File: src/rtl/jk_secuenciador_pkg.sv
// Shared codes for the JK bank sequencer: mode encodings and FSM states.
package jk_secuenciador_pkg;

    typedef logic [1:0] modo_t;

    // Sequence modes selected by modo
    localparam modo_t MODO_UP   = 2'b00;
    localparam modo_t MODO_DOWN = 2'b01;
    localparam modo_t MODO_GRAY = 2'b10;
    localparam modo_t MODO_LOAD = 2'b11;

    // FSM state encodings (also visible on the debug output)
    localparam logic [1:0] ST_IDLE  = 2'b00;
    localparam logic [1:0] ST_RUN   = 2'b01;
    localparam logic [1:0] ST_CHECK = 2'b10;

endpackage

File: src/rtl/jk_secuenciador_if.sv
// Bundle between control logic / flip-flop bank (master) and the sequencer (slave).
// Handshake: start is a one-cycle request that is accepted only while busy=0;
// a request seen while busy=1 is dropped. Every accepted start produces exactly
// one done pulse, during which busy is still 1. j/k are only non-zero while busy.
interface jk_secuenciador_if
    import jk_secuenciador_pkg::*;
#(
    parameter int N  = 4,
    parameter int PW = 8
);
    logic          en;
    logic          start;
    modo_t         modo;
    logic [PW-1:0] pasos;
    logic [N-1:0]  dato;
    logic [N-1:0]  q_fb;
    logic [N-1:0]  j;
    logic [N-1:0]  k;
    logic          busy;
    logic          done;
    logic          err;

    modport master (
        output en, start, modo, pasos, dato, q_fb,
        input  j, k, busy, done, err
    );

    modport slave (
        input  en, start, modo, pasos, dato, q_fb,
        output j, k, busy, done, err
    );
endinterface

File: src/rtl/jk_secuenciador_excitacion.sv
// Combinational JK excitation: drives each flip-flop toward its target bit.
// Only set (j) or reset (k) is ever issued; toggle is never produced.
module jk_excitacion #(
    parameter int N = 4
) (
    input  logic         activo,
    input  logic [N-1:0] q_fb,
    input  logic [N-1:0] objetivo,
    output logic [N-1:0] j,
    output logic [N-1:0] k
);

    // Set bits that must rise, reset bits that must fall, hold the rest
    always_comb begin
        j = '0;
        k = '0;
        if (activo) begin
            j = ~q_fb & objetivo;
            k = q_fb & ~objetivo;
        end
    end

endmodule

File: src/rtl/jk_secuenciador.sv
// Sequencer stepping an external JK flip-flop bank through up/down/Gray/load
// sequences, and flagging (sticky err) any step the bank failed to follow.
module jk_secuenciador
    import jk_secuenciador_pkg::*;
#(
    parameter int N  = 4,
    parameter int PW = 8
) (
    input  logic             clk,
    input  logic             rst_n,
    jk_secuenciador_if.slave bus,
    output logic [1:0]       estado
);

    localparam logic [N-1:0]  UNO_N  = N'(1);
    localparam logic [PW-1:0] UNO_PW = PW'(1);

    logic [1:0]    estado_r;
    modo_t         modo_r;
    logic [N-1:0]  dato_r;
    logic [N-1:0]  objetivo;
    logic [N-1:0]  esperado;
    logic [PW-1:0] cnt;
    logic          paso_previo;  // an enabled step happened on the previous edge
    logic          err_r;
    logic          activo;

    // Next value of the sequence for the given mode; Gray steps via binary
    function automatic logic [N-1:0] sig_valor(input logic [N-1:0] x,
                                               input modo_t        m,
                                               input logic [N-1:0] d);
        logic [N-1:0] b;
        logic [N-1:0] r;
        b = '0;
        r = '0;
        case (m)
            MODO_UP:   r = x + UNO_N;
            MODO_DOWN: r = x - UNO_N;
            MODO_GRAY: begin
                b[N-1] = x[N-1];
                for (int i = N - 2; i >= 0; i--) begin
                    b[i] = b[i+1] ^ x[i];
                end
                b = b + UNO_N;
                r = b ^ (b >> 1);
            end
            default:   r = d;
        endcase
        return r;
    endfunction

    // FSM, sequence registers and sticky divergence check
    always_ff @(posedge clk or negedge rst_n) begin
        if (!rst_n) begin
            estado_r    <= ST_IDLE;
            modo_r      <= MODO_UP;
            dato_r      <= '0;
            objetivo    <= '0;
            esperado    <= '0;
            cnt         <= '0;
            paso_previo <= 1'b0;
            err_r       <= 1'b0;
        end else begin
            case (estado_r)
                ST_IDLE: begin
                    paso_previo <= 1'b0;
                    if (bus.start) begin
                        modo_r   <= bus.modo;
                        dato_r   <= bus.dato;
                        objetivo <= sig_valor(bus.q_fb, bus.modo, bus.dato);
                        cnt      <= (bus.modo == MODO_LOAD) ? UNO_PW : bus.pasos;
                        err_r    <= 1'b0;
                        // A zero-length run still reports completion through CHECK
                        if (bus.pasos == '0 && bus.modo != MODO_LOAD) begin
                            estado_r <= ST_CHECK;
                        end else begin
                            estado_r <= ST_RUN;
                        end
                    end
                end
                ST_RUN: begin
                    if (paso_previo && bus.q_fb != esperado) begin
                        err_r <= 1'b1;
                    end
                    if (bus.en) begin
                        esperado    <= objetivo;
                        objetivo    <= sig_valor(objetivo, modo_r, dato_r);
                        cnt         <= cnt - UNO_PW;
                        paso_previo <= 1'b1;
                        if (cnt == UNO_PW) begin
                            estado_r <= ST_CHECK;
                        end
                    end else begin
                        paso_previo <= 1'b0;
                    end
                end
                ST_CHECK: begin
                    if (paso_previo && bus.q_fb != esperado) begin
                        err_r <= 1'b1;
                    end
                    paso_previo <= 1'b0;
                    estado_r    <= ST_IDLE;
                end
                default: begin
                    paso_previo <= 1'b0;
                    estado_r    <= ST_IDLE;
                end
            endcase
        end
    end

    // Excitation only while stepping; reset forces IDLE so j/k drop at once
    assign activo = (estado_r == ST_RUN) && bus.en;

    jk_excitacion #(.N(N)) u_excitacion (
        .activo   (activo),
        .q_fb     (bus.q_fb),
        .objetivo (objetivo),
        .j        (bus.j),
        .k        (bus.k)
    );

    assign bus.busy = (estado_r == ST_RUN) || (estado_r == ST_CHECK);
    assign bus.done = (estado_r == ST_CHECK);
    assign bus.err  = err_r;
    assign estado   = estado_r;

endmodule
File: src/flat_wrapper.sv
// flat-port wrapper written by rule: the top's interface ports become plain ports
module jk_secuenciador_flat import jk_secuenciador_pkg::*;
#(
    parameter int N  = 4,
    parameter int PW = 8
)
  (clk, rst_n, estado, bus_en, bus_start, bus_modo, bus_pasos, bus_dato, bus_q_fb, bus_j, bus_k, bus_busy, bus_done, bus_err);
  jk_secuenciador_if #(.N(N), .PW(PW)) bus_i ();
  input  logic clk;
  input  logic rst_n;
  output logic [1:0] estado;
  input wire logic [$bits(bus_i.en)-1:0] bus_en;
  input wire logic [$bits(bus_i.start)-1:0] bus_start;
  input wire logic [$bits(bus_i.modo)-1:0] bus_modo;
  input wire logic [$bits(bus_i.pasos)-1:0] bus_pasos;
  input wire logic [$bits(bus_i.dato)-1:0] bus_dato;
  input wire logic [$bits(bus_i.q_fb)-1:0] bus_q_fb;
  output wire logic [$bits(bus_i.j)-1:0] bus_j;
  output wire logic [$bits(bus_i.k)-1:0] bus_k;
  output wire logic [$bits(bus_i.busy)-1:0] bus_busy;
  output wire logic [$bits(bus_i.done)-1:0] bus_done;
  output wire logic [$bits(bus_i.err)-1:0] bus_err;
  assign bus_i.en = bus_en;
  assign bus_i.start = bus_start;
  assign bus_i.modo = bus_modo;
  assign bus_i.pasos = bus_pasos;
  assign bus_i.dato = bus_dato;
  assign bus_i.q_fb = bus_q_fb;
  assign bus_j = bus_i.j;
  assign bus_k = bus_i.k;
  assign bus_busy = bus_i.busy;
  assign bus_done = bus_i.done;
  assign bus_err = bus_i.err;
  jk_secuenciador #(.N(N), .PW(PW)) u_core (.clk(clk), .rst_n(rst_n), .bus(bus_i), .estado(estado));
endmodule
File: config.mk
export PLATFORM = asap7
export DESIGN_NAME = jk_secuenciador_flat
export DESIGN_NICKNAME = d
export VERILOG_FILES = /design/src/rtl/jk_secuenciador_pkg.sv /design/src/rtl/jk_secuenciador_if.sv /design/src/rtl/jk_secuenciador_excitacion.sv /design/src/rtl/jk_secuenciador.sv /design/src/flat_wrapper.sv
export SDC_FILE = /design/constraint.sdc
export NUM_CORES = 1
export LEC_CHECK = 0
export BUFFER_PORTS_ARGS = -buffer_cell BUFx2_ASAP7_75t_R
export CORE_MARGIN = 1
export CORE_UTILIZATION = 55
export CORNER = BC
export CTS_CLUSTER_DIAMETER = 10
export DETAILED_ROUTE_END_ITERATION = 6
export PLACE_DENSITY = 0.78
export SYNTH_ARGS = -nofsm -noshare
export SYNTH_HDL_FRONTEND = slang
export SYNTH_SLANG_ARGS = --single-unit
File: constraint.sdc
# times in ps, capacitances in fF
create_clock -name clk -period 293 [get_ports clk]
set_clock_uncertainty 5 [all_clocks]
set_input_delay 29.3 -clock clk [delete_from_list [all_inputs] [get_ports clk]]
set_output_delay 29.3 -clock clk [all_outputs]
set_load 5 [all_outputs]
Yosys cells after proc, flatten, opt, wreduce, memory -nomap -nowiden. Cells that the tools add are included.

Bits in registers: 26.

Bitwise logic cells: 12. Add/subtract/negate cells: 7. Reduce and logical (&&, ||, !) cells: 16. Equal/unequal tests: 14. Multiplexer cells: 21.

Operators by type and width (number): $mux W8 (3); $pmux W4 S3 (2); $add A4 B1 Y4 const B (4); $mux W4 (4); $pmux W8 S2 (1); $reduce_and A3 Y1 (3); $and A4 B4 Y4 (2); $eq A2 B2 Y1 const B (4); $eq A8 B1 Y1 const B (1); $logic_not A8 Y1 (1); $mux W2 (4); $not A4 Y4 (2); $pmux W4 S2 (1); $sub A4 B1 Y4 const B (2); $sub A8 B1 Y8 const B (1); $xor A4 B3 Y4 (2); $eq A2 B1 Y1 const B (3); $logic_not A2 Y1 (3); $ne A2 B2 Y1 const B (3); $xor A1 B1 Y1 (6); $mux W1 (4); $ne A2 B1 Y1 const B (2); $ne A4 B4 Y1 (1); $pmux W2 S2 (1); other kinds (6) (10).

Depth between registers and ports, before layout. Gate-level depths: netlist (run 1).

Depth in word-level cells: 8. Gate-level depth with buffers: 9. Mapped depth without buffers: 8.

Hierarchy. A second synthesis (run 1) with hierarchy kept.

Cell total of the unflattened synthesis: 225. Area, all modules: 30.705 µm².

Modules (own cells, without submodules): jk_secuenciador (area an instance 28.577 µm², instances 1, cells each 208); jk_excitacion (area an instance 2.129 µm², instances 1, cells each 17).

Least setup slack after synthesis (run 1). No wires, ideal clock.

Path type: register -> output. From: register u_core.estado_r[0], in the netlist u_core.estado[0]. To: output port bus_k[0]. Required time: 258.7 ps. Cell stages (with the launch flop): 7. Arrival: 173.1 ps. Buffers on the path: 1. Path slack: 85.6 ps. Cell sequence: DFFASRHQNx1 > INVx2 > AND2x2 > NAND2x1 > BUFx2 > INVx2 > AND3x1.

Longest elaborated chain between the ends: 3.

Ends and longest elaborated chain: start, declared (RTL line jk_secuenciador.sv:18) `logic [1:0] estado_r;`; start signal, assigned (RTL line jk_secuenciador.sv:55) `estado_r <= ST_IDLE;`; start signal, assigned (RTL line jk_secuenciador.sv:75) `estado_r <= ST_CHECK;`; start signal, assigned (RTL line jk_secuenciador.sv:77) `estado_r <= ST_RUN;`; $eq A2 B1 Y1 (RTL line jk_secuenciador.sv:113) `assign activo = (estado_r == ST_RUN) && bus.en;`; $logic_and A1 B1 Y1 (RTL line jk_secuenciador.sv:113); via u_core.activo (RTL line jk_secuenciador.sv:26) `logic activo;`; $mux W4 (RTL line jk_secuenciador_excitacion.sv:17) `if (activo) begin`; end, declared (RTL line flat_wrapper.sv:19) `output wire logic [$bits(bus_i.k)-1:0] bus_k;`.

The timed path passes the listed nets, and every way through them passes these cells.

Final worst setup path (run 1).
From: register u_core.estado_r[1], in the netlist u_core.estado[1]. To: output port bus_k[2].

The elaborated chain is that of the path after synthesis.

==> parameters.txt, run 1 <==
Parameter                              Value

Power and ir drop
  Final total power ... 0.983 mW
  Cell internal power dissipation ... 0.544 mW
  Part of the power in registers ... 30.8%
  Comb power frac ... 63.2%
  Cell area power density ... 28900 mW/mm^2
  Switch share ... 44.7%
  Switch Pwr ... 0.440 mW
  Portion of total power attributed to the clock network ... 6.0%
  Leakage ... between 15 and 20 nW
  IR drop worst, VDD ... 0.00626 V

Place
  Detail Placement HPWL ... approximately 460 um
  Post-place setup slack ... 59.6 ps
  Total of buffers placed on input and output ports ... 34
  Routability congestion estimate from global placement ... 0.590
  Cell count after placement ... ~320

Clock network
  Master cell of the clock root buffer ... BUFx2
  Post-CTS setup buffer count ... 0
  Clock-pin slew of the registers on the worst-case setup and hold paths ... approximately 34 ps
  Number of buffers inserted during clock tree synthesis ... 3
  Bufs on Longest Clock Path ... 2
  Maximum level of the CTS H-tree ... 1
  Clock insertion delay at the later pin of the skew report ... 38 ps
  Quantity of gates resized following cts ... 0
  Clock Sinks ... 26
  CTS tree ... built

Critical path
  Origin of the critical flop-to-flop path ... u_core.modo_r[0]
  Slowest cell on crit path ... DFFASRHQNx1
  Worst endpoint required time ... 259 ps
  Critical path peak fanout ... 13
  Arrival time of the worst setup path ... 250 ps
  Crit. Startpoint ... u_core.estado[1]
  Startpoint kind of the worst setup timing path ... register
  Delay of the slowest critical-path stage ... 69 ps
  Critical path class ... register to output pin
  Ordered cell list for the critical path ... AND2x2, NAND2x1, INVx2, AND3x1, BUFx2
  Type of element capturing the critical path ... output pin

Die
  Die area ... 86.3 sq um
  Number of core rows ... 26
  Num ports ... 35
  Starting density of the core ... between 50% and 60%
  Area inside the core boundary ... approximately 51 sq um
  Die extent in y ... between 9 and 10 um
  Die outline width ... 9.29 um

Timing
  Slew at the pin closest to its max-slew limit ... 85.4 ps
  Slew HR ... 73.3%
  Final hold vios ... 0
  Final Max Tran Viols ... 0
  Setup TNS ... 0 ps
  Part of the cycle the worst path needs ... 97.1%
  Final Setup Violations ... 0
  RSZ-0062 raised after global routing ... false
  Maximum operating frequency ... 3510 MHz
  Final worst path period need ... 285 ps
  Fin worst setup slack ... 8.36 ps

Routing
  DRC Markers ... 0
  Via count ... 2347
  Antenna viol nets, final ... 0
  Routed length on M4 ... approximately 76 um
  Detail Route M3 WL ... about 270 um
  Routed wire per std cell ... 1.79 um
  Number of optimization iterations in the first detailed-route pass ... 3
  First DRT Iteration DRCs ... 63
  Drt total wl ... ~600 um
  DR vias/cell ... 7.03
  Routed M2 length ... between 200 and 250 um

Finish
  Fill cell instance count of the final layout ... ~310
  Final net count ... just over 300
  Most frequent standard cell in the layout excluding fill and tap cells ... BUFx2
  Post-route insts no fill ... 334
  ANT cells ... 0
  Leading cell types in the layout, fill and taps excluded ... 44 x BUFx2, 26 x DFFASRHQNx1, 26 x TIEHIx1
  Share of final-layout standard cells stronger than drive strength 1 ... 34.8%
  Area Overhead vs Synth ... 16.4%

Yosys
  Synthesized area ... 29.2 sq um
  Number of standard cells after synthesis ... between 200 and 250
  Post-synthesis cell type count ... 33
  Post-synthesis area per instance ... 0.130 sq um
  Portion of the post-synthesis area used by sequential elements ... 33.7%
  Post-synthesis register bit count ... 26
  Yosys warning count ... 1

Worst hold path
  Type of the most critical hold path ... primary input to async pin

Job
  Number of maximum-capacitance constraint violations ... 0

Run status
  Outcome ... finished, final reports clean

GRT
  Vias in the first global route ... 1997
  Remaining global-route overflow ... 0
  First-pass GRT wire length ... 938 um
  Total routing usage reported by global routing ... about 8.4%
  Maximum number of pins on one net before global-route repair ... 27
-- critical path: cells and delay by family, from the launching register on --
kind | cells | cell delay (ps)
buf+inv | 2 | 37
flops | 1 | 69
simple gates | 3 | 100
-- power groups by stage --
stage / registers [mW] / logic, mW / clock network (mW)
after global placement: 0.305 / 0.612 / 0
after floorplan: 0.279 / 0.574 / 0
after detailed placement: 0.306 / 0.615 / 0
after CTS: 0.302 / 0.618 / 0.0597
final: 0.303 / 0.621 / 0.0593
after global routing: 0.307 / 0.643 / 0.0639
-- worst paths after layout --
kind / to / slack [ps] / depth (start not counted)
worst max-delay path: bus_k[2] / 8 / 5
worst min-delay path: u_core.objetivo[3] / 4 / 2
worst max register to register: u_core.objetivo[2] / 67 / 8
worst min register to register: u_core.cnt[3] / 41 / 1
max in group asynchronous: u_core.modo_r[1] / 259 / 2
min in group clk: u_core.cnt[6] / 8 / 4
-- state kept, by name, summed over array words and instances (netlist names) --
name / count
u_core.esperado: 4
u_core.objetivo: 4
u_core.paso_previo: 1
u_core.bus.err: 1
u_core.dato_r: 4
u_core.estado: 2
u_core.modo_r: 2
u_core.cnt: 8
-- final cells by class --
class,instances,area (sq um),area share (%)
Sequential cell,26,9.86,29.0
Clock inverter,1,0.0729,0.214
Tap cell,52,1.52,4.45
Tie cell,26,1.14,3.34
Timing Repair Buffer,44,3.25,9.55
Inverter,25,1.12,3.30
Clock buffer,3,0.219,0.642
Multi-Input combinational cell,157,16.9,49.6
-- synthesized netlist by cell type --
| master | n | area, sq um |
|---|---|---|
| BUFx4f | 2 | 0.233 |
| AO221x1 | 1 | 0.146 |
| OA21x2 | 14 | 1.43 |
| NOR2x2 | 1 | 0.146 |
| AO21x1 | 22 | 1.92 |
| OR3x1 | 12 | 1.05 |
| BUFx6f | 1 | 0.146 |
| AOI211x1 | 2 | 0.350 |
| OR4x1 | 3 | 0.306 |
| XOR2x2 | 2 | 0.321 |
| OAI21x1 | 7 | 0.816 |
| BUFx3 | 2 | 0.175 |
| OR2x2 | 1 | 0.0875 |
| AND4x1 | 4 | 0.408 |
| AND2x4 | 1 | 0.146 |
| INVx2 | 2 | 0.117 |
| OR5x1 | 2 | 0.233 |
| NOR2x1 | 5 | 0.437 |
| NAND2x1 | 19 | 1.66 |
| TIEHIx1 | 1 | 0.0437 |
| AOI21x1 | 6 | 0.700 |
| BUFx2 | 11 | 0.802 |
| AND3x1 | 11 | 0.962 |
| AND2x2 | 11 | 0.962 |
| AO32x1 | 8 | 0.933 |
| OAI22x1 | 2 | 0.292 |
| FAx1 | 2 | 0.408 |
| NOR3x2 | 1 | 0.292 |
| DFFASRHQNx1 | 26 | 9.86 |
| OA211x2 | 7 | 0.816 |
| AOI22x1 | 3 | 0.437 |
| XNOR2x2 | 10 | 1.60 |
| INVx1 | 23 | 1.01 |
-- what timing repair did --
action                                 in CTS  in global routing
endpoints found under the hold margin      32                  0
hold buffers                                7                  0
setup endpoints to repair                   0                  0
-- stage by stage --
step / hold WS, ps / instance area, sq um / util [%]
after global routing: 3.96 / 34.0 / 67.0
after floorplan: 7.40 / 30.3 / -
after detailed placement: 38.9 / 33.2 / 65.4
final: 3.87 / 34.0 / 67.0
after global placement: 38.1 / 33.2 / 65.4
after CTS: 5.04 / 34.0 / 67.0
-- layer usage --
| metal | vias to the layer above | part of all wire [%] | global-route usage (%) |
|---|---|---|---|
| M7 | - | 0 | 0 |
| M6 | 0 | 0 | 0 |
| M5 | 0 | 4.3 | 3.08 |
| M4 | 27 | 13 | 2.34 |
| M3 | 189 | 45 | 15.1 |
| M2 | 1267 | 37 | 20.8 |
| M1 | 864 | - | - |
-- logic make-up after synthesis --
group                      Yosys count  share of synthesized area, %
AOI/OAI and AO/OA                   72                          26.8
xor gates and xnor gates            12                          6.58
adders and majority gates            2                          1.40
buffers and inverters               41                          8.47
DFF                                 26                          33.7
other                                1                         0.150
and+or+nand+nor                     71                          22.9
Note: power is estimated with default switching activity, not from simulation.
==> run 2, diff against run 1 <==
--- a/config.mk
+++ b/config.mk
@@ -5,6 +5,7 @@
 export SDC_FILE = /design/constraint.sdc
 export NUM_CORES = 1
 export LEC_CHECK = 0
+export ABC_AREA = 1
 export BUFFER_PORTS_ARGS = -buffer_cell BUFx2_ASAP7_75t_R
 export CORE_MARGIN = 1
 export CORE_UTILIZATION = 55
@@ -12,6 +13,7 @@
 export CTS_CLUSTER_DIAMETER = 10
 export DETAILED_ROUTE_END_ITERATION = 6
 export PLACE_DENSITY = 0.78
+export REMOVE_ABC_BUFFERS = 1
 export SYNTH_ARGS = -nofsm -noshare
 export SYNTH_HDL_FRONTEND = slang
 export SYNTH_SLANG_ARGS = --single-unit
==> run 2 against run 1 <==
Via count decreased by 1.1%. Sequential share of layout area decreased by 1.8 points. First-iteration DRC count decreased by 19%. Die area increased by 3.7%. Non-clock buffer count increased by 1. Routed wire length decreased by 3.2%. Clock power about the same. Flip-flop and latch count unchanged. Area after synthesis increased by 4.7%. Hold slack got worse by 1.1 ps. Synthesized cell count increased by 7.6%. Design area increased by 6.7%. Critical endpoint is now bus_j[0]. Largest power group unchanged.
==> parameters.txt, run 2 <==
Parameter                              Value

Critical path
  Arrival time of the worst setup path ... 223 ps
  Worst endpoint required time ... 259 ps
  Startpoint kind of the worst setup timing path ... register
  Worst-case register-to-register setup slack ... just over 70 ps
  Type of element capturing the critical path ... output pin
  Critical path peak fanout ... 18
  Origin of the critical flop-to-flop path ... u_core.modo_r[0]
  Worst reg2reg path depth ... 9
  Critical path class ... register to output pin
  Reg-to-reg critical path endpoint ... u_core.objetivo[1]

Yosys
  Portion of synthesized cell area occupied by the leading cell type ... 32.2%
  Post-synthesis area per instance ... 0.127 sq um
  Post-synthesis cell type count ... 33
  FFs w/ async S/R, synth ... 100%
  Post-synthesis adder-cell area fraction ... around 1.3%
  Portion of the post-synthesis area used by sequential elements ... 32.2%
  Post-synthesis register bit count ... 26
  Area fraction in and, or, nand and nor cells after synthesis ... 25.5%
  Dominant combinational cell family by area after synthesis ... compound AO/OA/AOI/OAI gates
  Synthesized area ... 30.6 sq um
  Most frequent cell after synthesis ... INVx1
  Top cells by count, synth ... 28 x INVx1, 26 x AO21x1, 26 x DFFASRHQNx1, 26 x NOR2x1, 25 x NAND2x1
  Cell taking the most area after synthesis ... DFFASRHQNx1
  Number of standard cells after synthesis ... around 240
  Leading post-synthesis cells by cell area ... DFFASRHQNx1 32%, AO21x1 7.4%, NOR2x1 7.4%, NAND2x1 7.1%, XOR2x2 6.3%
  Area fraction in compound gates after synthesis ... 26.3%
  Xor/xnor cell area share of the yosys netlist ... 7.86%
  Top flip-flop cell by instance count after synthesis ... DFFASRHQNx1
  Yosys warning count ... 1

Place
  Cell Area, Placed ... about 35 sq um
  Total of buffers placed on input and output ports ... 34
  Cell count after placement ... about 350
  Routability congestion estimate from global placement ... 0.537
  Post-place setup slack ... about 70 ps
  Detail Placement HPWL ... 458 um

Clock network
  CTS tree ... built
  Clock-pin slew of the registers on the worst-case setup and hold paths ... 35 ps
  Clock insertion delay at the later pin of the skew report ... 38 ps
  Maximum level of the CTS H-tree ... 1
  Post-CTS setup buffer count ... 0
  Clock Sinks ... 26
  Quantity of gates resized following cts ... 0
  Bufs on Longest Clock Path ... 2
  Number of buffers inserted during clock tree synthesis ... 3
  Master cell of the clock root buffer ... BUFx2

Routing
  Number of optimization iterations in the first detailed-route pass ... 2
  Via count ... around 2300
  Drt total wl ... slightly below 600 um
  Routed length on M4 ... 50 um
  First DRT Iteration DRCs ... 51
  DRC Markers ... 0
  Routed wire per std cell ... 1.60 um
  DR vias/cell ... 6.39
  Antenna viol nets, final ... 0
  Detail Route M3 WL ... 281 um
  Routed M2 length ... between 200 and 250 um

Timing
  Maximum operating frequency ... 3890 MHz
  Final hold vios ... 0
  Fin worst setup slack ... around 36 ps
  Part of the cycle the worst path needs ... 87.8%
  Smallest hold slack ... 2.81 ps
  Final Max Tran Viols ... 0
  Slew HR ... between 70 and 80%
  Final worst path period need ... 257 ps
  RSZ-0062 raised after global routing ... false
  Setup TNS ... 0 ps
  Slew at the pin closest to its max-slew limit ... 83.2 ps
  Final Setup Violations ... 0

GRT
  Most crowded layer after global routing ... M2
  Global routing M4 resource utilization ... 1.57%
  Total routing usage reported by global routing ... ~8.3%
  M2 track demand over resource in global routing ... 19.7%
  Maximum number of pins on one net before global-route repair ... 27
  M3 Track Usage GR ... 16.5%
  First-pass GRT wire length ... 968 um
  Vias in the first global route ... 2182
  Remaining global-route overflow ... 0

Power and ir drop
  Leakage ... 18.5 nW
  IR drop worst, VDD ... approximately 0.0063 V
  Cell area power density ... between 20000 and 30000 mW/mm^2

Finish
  Fill cell instance count of the final layout ... 302
  Leading cell types in the layout, fill and taps excluded ... 45 x BUFx2, 28 x INVx1
  Share of final-layout standard cells stronger than drive strength 1 ... 31.1%
  Post-route insts no fill ... 363
  ANT cells ... 0
  Post-route cell area ... 36.3 sq um
  Final net count ... 334
  Number of flip-flops under the largest register name ... 8
  Most frequent standard cell in the layout excluding fill and tap cells ... BUFx2
  Register containing the most flip-flops in the final layout ... u_core.cnt
  Area Overhead vs Synth ... 18.6%

Die
  Num ports ... 35
  Area inside the core boundary ... around 54 sq um
  Die extent in y ... around 9.5 um
  Starting density of the core ... 56.8%
  Die area ... 89.5 sq um
  Number of core rows ... 27
  Die outline width ... 9.46 um

Worst hold path
  Type of the most critical hold path ... primary input to async pin

Run status
  Outcome ... finished, final reports clean

Job
  Number of maximum-capacitance constraint violations ... 0
==> run 2: through the flow <==
| step | total power, mW | util (%) |
|---|---|---|
| floorplan | 0.925 | - |
| global placement | 1.02 | 65.7 |
| detailed placement | 1.02 | 65.7 |
| CTS | 1.08 | 67.3 |
| global route | 1.12 | 67.3 |
| finish | 1.08 | 67.3 |
==> run 2: worst max-delay path by stage <==
stage,startpoint,endpoint,cells after the start
finish,u_core.estado[0],bus_j[0],6
detailed placement,bus_modo[1],u_core.objetivo[2],10
CTS,u_core.estado[0],bus_j[0],6
global route,u_core.estado[0],bus_j[0],6
global placement,bus_modo[1],u_core.objetivo[2],10
floorplan,u_core.estado[1],u_core.cnt[2],6
==> run 2: routing by layer <==
| layer | share of wire, % | vias to the layer above |
|---|---|---|
| M1 | - | 901 |
| M2 | 38 | 1279 |
| M3 | 49 | 115 |
| M4 | 8.6 | 26 |
| M5 | 4.5 | 0 |
| M6 | 0 | 0 |
| M7 | 0 | - |
==> run 2: what timing repair did <==
action                                 in CTS  in global routing
endpoints found under the hold margin      33                  0
setup endpoints to repair                   0                  0
hold buffers                                8                  0
==> run 2: cell families after synthesis <==
family | count (synthesis)
other | 1
AO/OA/AOI/OAI | 74
flip-flops | 26
buffers and inverters | 38
AND/OR/NAND/NOR | 86
adder cells (fa/ha/maj) | 2
XOR/XNOR | 15
==> run 2: critical path, stage by stage, from the launching register on <==
cell and delay [ps]:
DFFASRHQNx1 64, INVx4 13, NAND2x2 17, NOR2x2 14, BUFx3 26, AND3x1 23, BUFx2 20
==> run 2: cell type report <==
cell class | instances | area, sq um | area share [%]
clock inverter | 1 | 0.0729 | 0.201
inverter | 31 | 1.46 | 4.01
tap | 54 | 1.57 | 4.34
clock buffer | 3 | 0.219 | 0.602
tie | 26 | 1.14 | 3.13
sequential | 26 | 9.86 | 27.1
timing repair buffer | 45 | 3.32 | 9.15
multi-input combinational | 177 | 18.7 | 51.4
==> run 2: power by group <==
| part | leakage (nW) | internal, mW | switching, mW | total (mW) |
|---|---|---|---|---|
| sequential | 3.01 | 0.229 | 0.0870 | 0.316 |
| clock | 0.179 | 0.0162 | 0.0434 | 0.0596 |
| combinational | 15.3 | 0.335 | 0.373 | 0.707 |
==> run 3, diff against run 2 <==
--- a/config.mk
+++ b/config.mk
@@ -13,6 +13,7 @@
 export CTS_CLUSTER_DIAMETER = 10
 export DETAILED_ROUTE_END_ITERATION = 6
 export PLACE_DENSITY = 0.78
+export RECOVER_POWER = 50
 export REMOVE_ABC_BUFFERS = 1
 export SYNTH_ARGS = -nofsm -noshare
 export SYNTH_HDL_FRONTEND = slang
==> run 3 against run 2 <==
Clock power is essentially flat. Register-to-register slack got worse by 13 ps. Flip-flop and latch count is the same. Largest power group unchanged.
==> parameters.txt, run 3 (synthesized netlist as in run 2, its figures left out) <==
Parameter                              Value

Run status
  Outcome ... finished, final reports clean

Place
  Detail Placement HPWL ... about 460 um
  Cell count after placement ... roughly 350
  Total of buffers placed on input and output ports ... 34
  Routability congestion estimate from global placement ... 0.537
  Post-place setup slack ... 71.5 ps

Die
  Num ports ... 35
  Starting density of the core ... 56.8%
  Area inside the core boundary ... 53.9 sq um
  Die area ... 89.5 sq um
  Number of core rows ... 27
  Die outline width ... 9.46 um
  Die extent in y ... 9.46 um

Routing
  Drt total wl ... 580 um
  Uppermost routed layer ... M5
  Detail Route M3 WL ... about 280 um
  Via count ... 2315
  DRC Markers ... 0
  Routed M2 length ... 222 um
  Routed wire per std cell ... 1.60 um
  Routed length on M4 ... 50 um
  First DRT Iteration DRCs ... 51
  DR vias/cell ... 6.38
  Number of optimization iterations in the first detailed-route pass ... 2
  Antenna viol nets, final ... 0

Power and ir drop
  Final total power ... approximately 1.1 mW
  Cell area power density ... 29800 mW/mm^2
  IR drop worst, VDD ... between 0.006 and 0.007 V
  Leakage ... 18.4 nW

Clock network
  Clock-pin slew of the registers on the worst-case setup and hold paths ... approximately 35 ps
  Number of buffers inserted during clock tree synthesis ... 3
  Bufs on Longest Clock Path ... 2
  Clock insertion delay at the later pin of the skew report ... 38 ps
  Clock Sinks ... 26
  Quantity of gates resized following cts ... 0
  Maximum level of the CTS H-tree ... 1
  CTS tree ... built
  Master cell of the clock root buffer ... BUFx2

Job
  Number of maximum-capacitance constraint violations ... 0

Critical path
  Critical path class ... register to output pin
  Ordered cell list for the critical path ... NAND2x1, NOR2x2, BUFx3, AND3x1, BUFx2
  Buffering stage count on the worst path with inverters included ... 2
  Worst endpoint required time ... 259 ps
  Type of element capturing the critical path ... output pin
  Top delay family on crit path ... simple AND/OR/NAND/NOR gates
  Slowest cell on crit path ... DFFASRHQNx1
  Delay of the slowest critical-path stage ... about 63 ps
  Critical path peak fanout ... 18
  Startpoint kind of the worst setup timing path ... register
  Arrival time of the worst setup path ... ~240 ps

Finish
  Share of final-layout standard cells stronger than drive strength 1 ... 30.7%
  Final net count ... 334
  Post-route insts no fill ... 363
  Number of flip-flops under the largest register name ... 8
  Most frequent standard cell in the layout excluding fill and tap cells ... BUFx2
  Area Overhead vs Synth ... 18.4%
  Leading cell types in the layout, fill and taps excluded ... 46 x BUFx2, 28 x INVx1
  ANT cells ... 0
  Fill cell instance count of the final layout ... 304
  Register containing the most flip-flops in the final layout ... u_core.cnt

Timing
  Fin worst setup slack ... 23.7 ps
  Final hold vios ... 0
  Final Max Tran Viols ... 0
  Part of the cycle the worst path needs ... 91.9%
  Setup TNS ... 0 ps
  RSZ-0062 raised after global routing ... false
  Slew at the pin closest to its max-slew limit ... 82.9 ps
  Final worst path period need ... 269 ps
  Slew HR ... 74.1%
  Final Setup Violations ... 0
  Smallest hold slack ... around 2.7 ps
  Maximum operating frequency ... 3710 MHz

Worst hold path
  Type of the most critical hold path ... primary input to async pin

GRT
  Vias in the first global route ... 2182
  First-pass GRT wire length ... 968 um
  Total routing usage reported by global routing ... under 10%
  Remaining global-route overflow ... 0
  Maximum number of pins on one net before global-route repair ... 27
==> run 3: changes by cell type in the layout (fill, tap and decap cells not counted) <==
| cell | previous run | this run |
|---|---|---|
| BUFx2 | 45 | 46 |
| BUFx3 | 3 | 2 |
| NAND2x1 | 25 | 26 |
| NAND2x2 | 1 | 0 |
==> run 3: worst paths after layout <==
check / startpoint / to / slack (ps) / cells past startpoint
worst max-delay path: u_core.estado[1] / bus_j[0] / 24 / 5
worst min-delay path: rst_n / u_core.cnt[7] / 3 / 2
worst max register to register: u_core.estado[1] / u_core.cnt[2] / 60 / 7
worst min register to register: u_core.cnt[3] / u_core.cnt[3] / 36 / 1
max in group asynchronous: rst_n / u_core.esperado[3] / 259 / 2
min in group clk: bus_modo[0] / u_core.modo_r[0] / 4 / 2
==> run 3: per-stage QoR <==
step / util [%] / instance area (sq um)
2_1_floorplan: - / 31.1
3_3_place_gp: 65.7 / 35.4
3_5_place_dp: 65.7 / 35.4
4_1_cts: 67.3 / 36.3
5_1_grt: 67.2 / 36.2
6_report: 67.2 / 36.2
==> run 3: worst register-to-register path, stage by stage (launching register included) <==
cell and delay, ps:
DFFASRHQNx1 63, NAND2x1 46, NOR2x2 19, NOR2x2 33
INVx4 19, OA21x2 19, NOR2x1 7, AO21x2 13
==> run 3: layer usage <==
layer  track usage (%)  up-vias
M6                   0        0
M4                1.57       26
M3                16.5      117
M2                19.7     1271
M5                2.51        0
M7                   0        -
M1                   -      901
==> run 3: repair_timing <==
item,CTS,global route
endpoints found under the hold margin,33,0
endpoints found under the setup margin,0,0
hold buffers,8,0
setup buffers,0,0
==> run 3: layout make-up <==
type                    instances  area, sq um  area share, %
flip-flops and latches         26         9.86           27.2
repair buffers                 45         3.31           9.13
multi-input cells             177         18.6           51.4
inverters                      31         1.46           4.02
tie cells                      26         1.14           3.14
clock inverters                 1       0.0729          0.201
well taps                      54         1.57           4.34
clock buffers                   3        0.219          0.603
==> run 3: power by group <==
group          leakage [nW]  switching (mW)  total (mW)  internal (mW)
Clock                 0.179          0.0434      0.0596         0.0162
Sequential             3.01          0.0864       0.315          0.229
Combinational          15.3           0.371       0.705          0.334
Total                  18.4           0.501        1.08          0.578
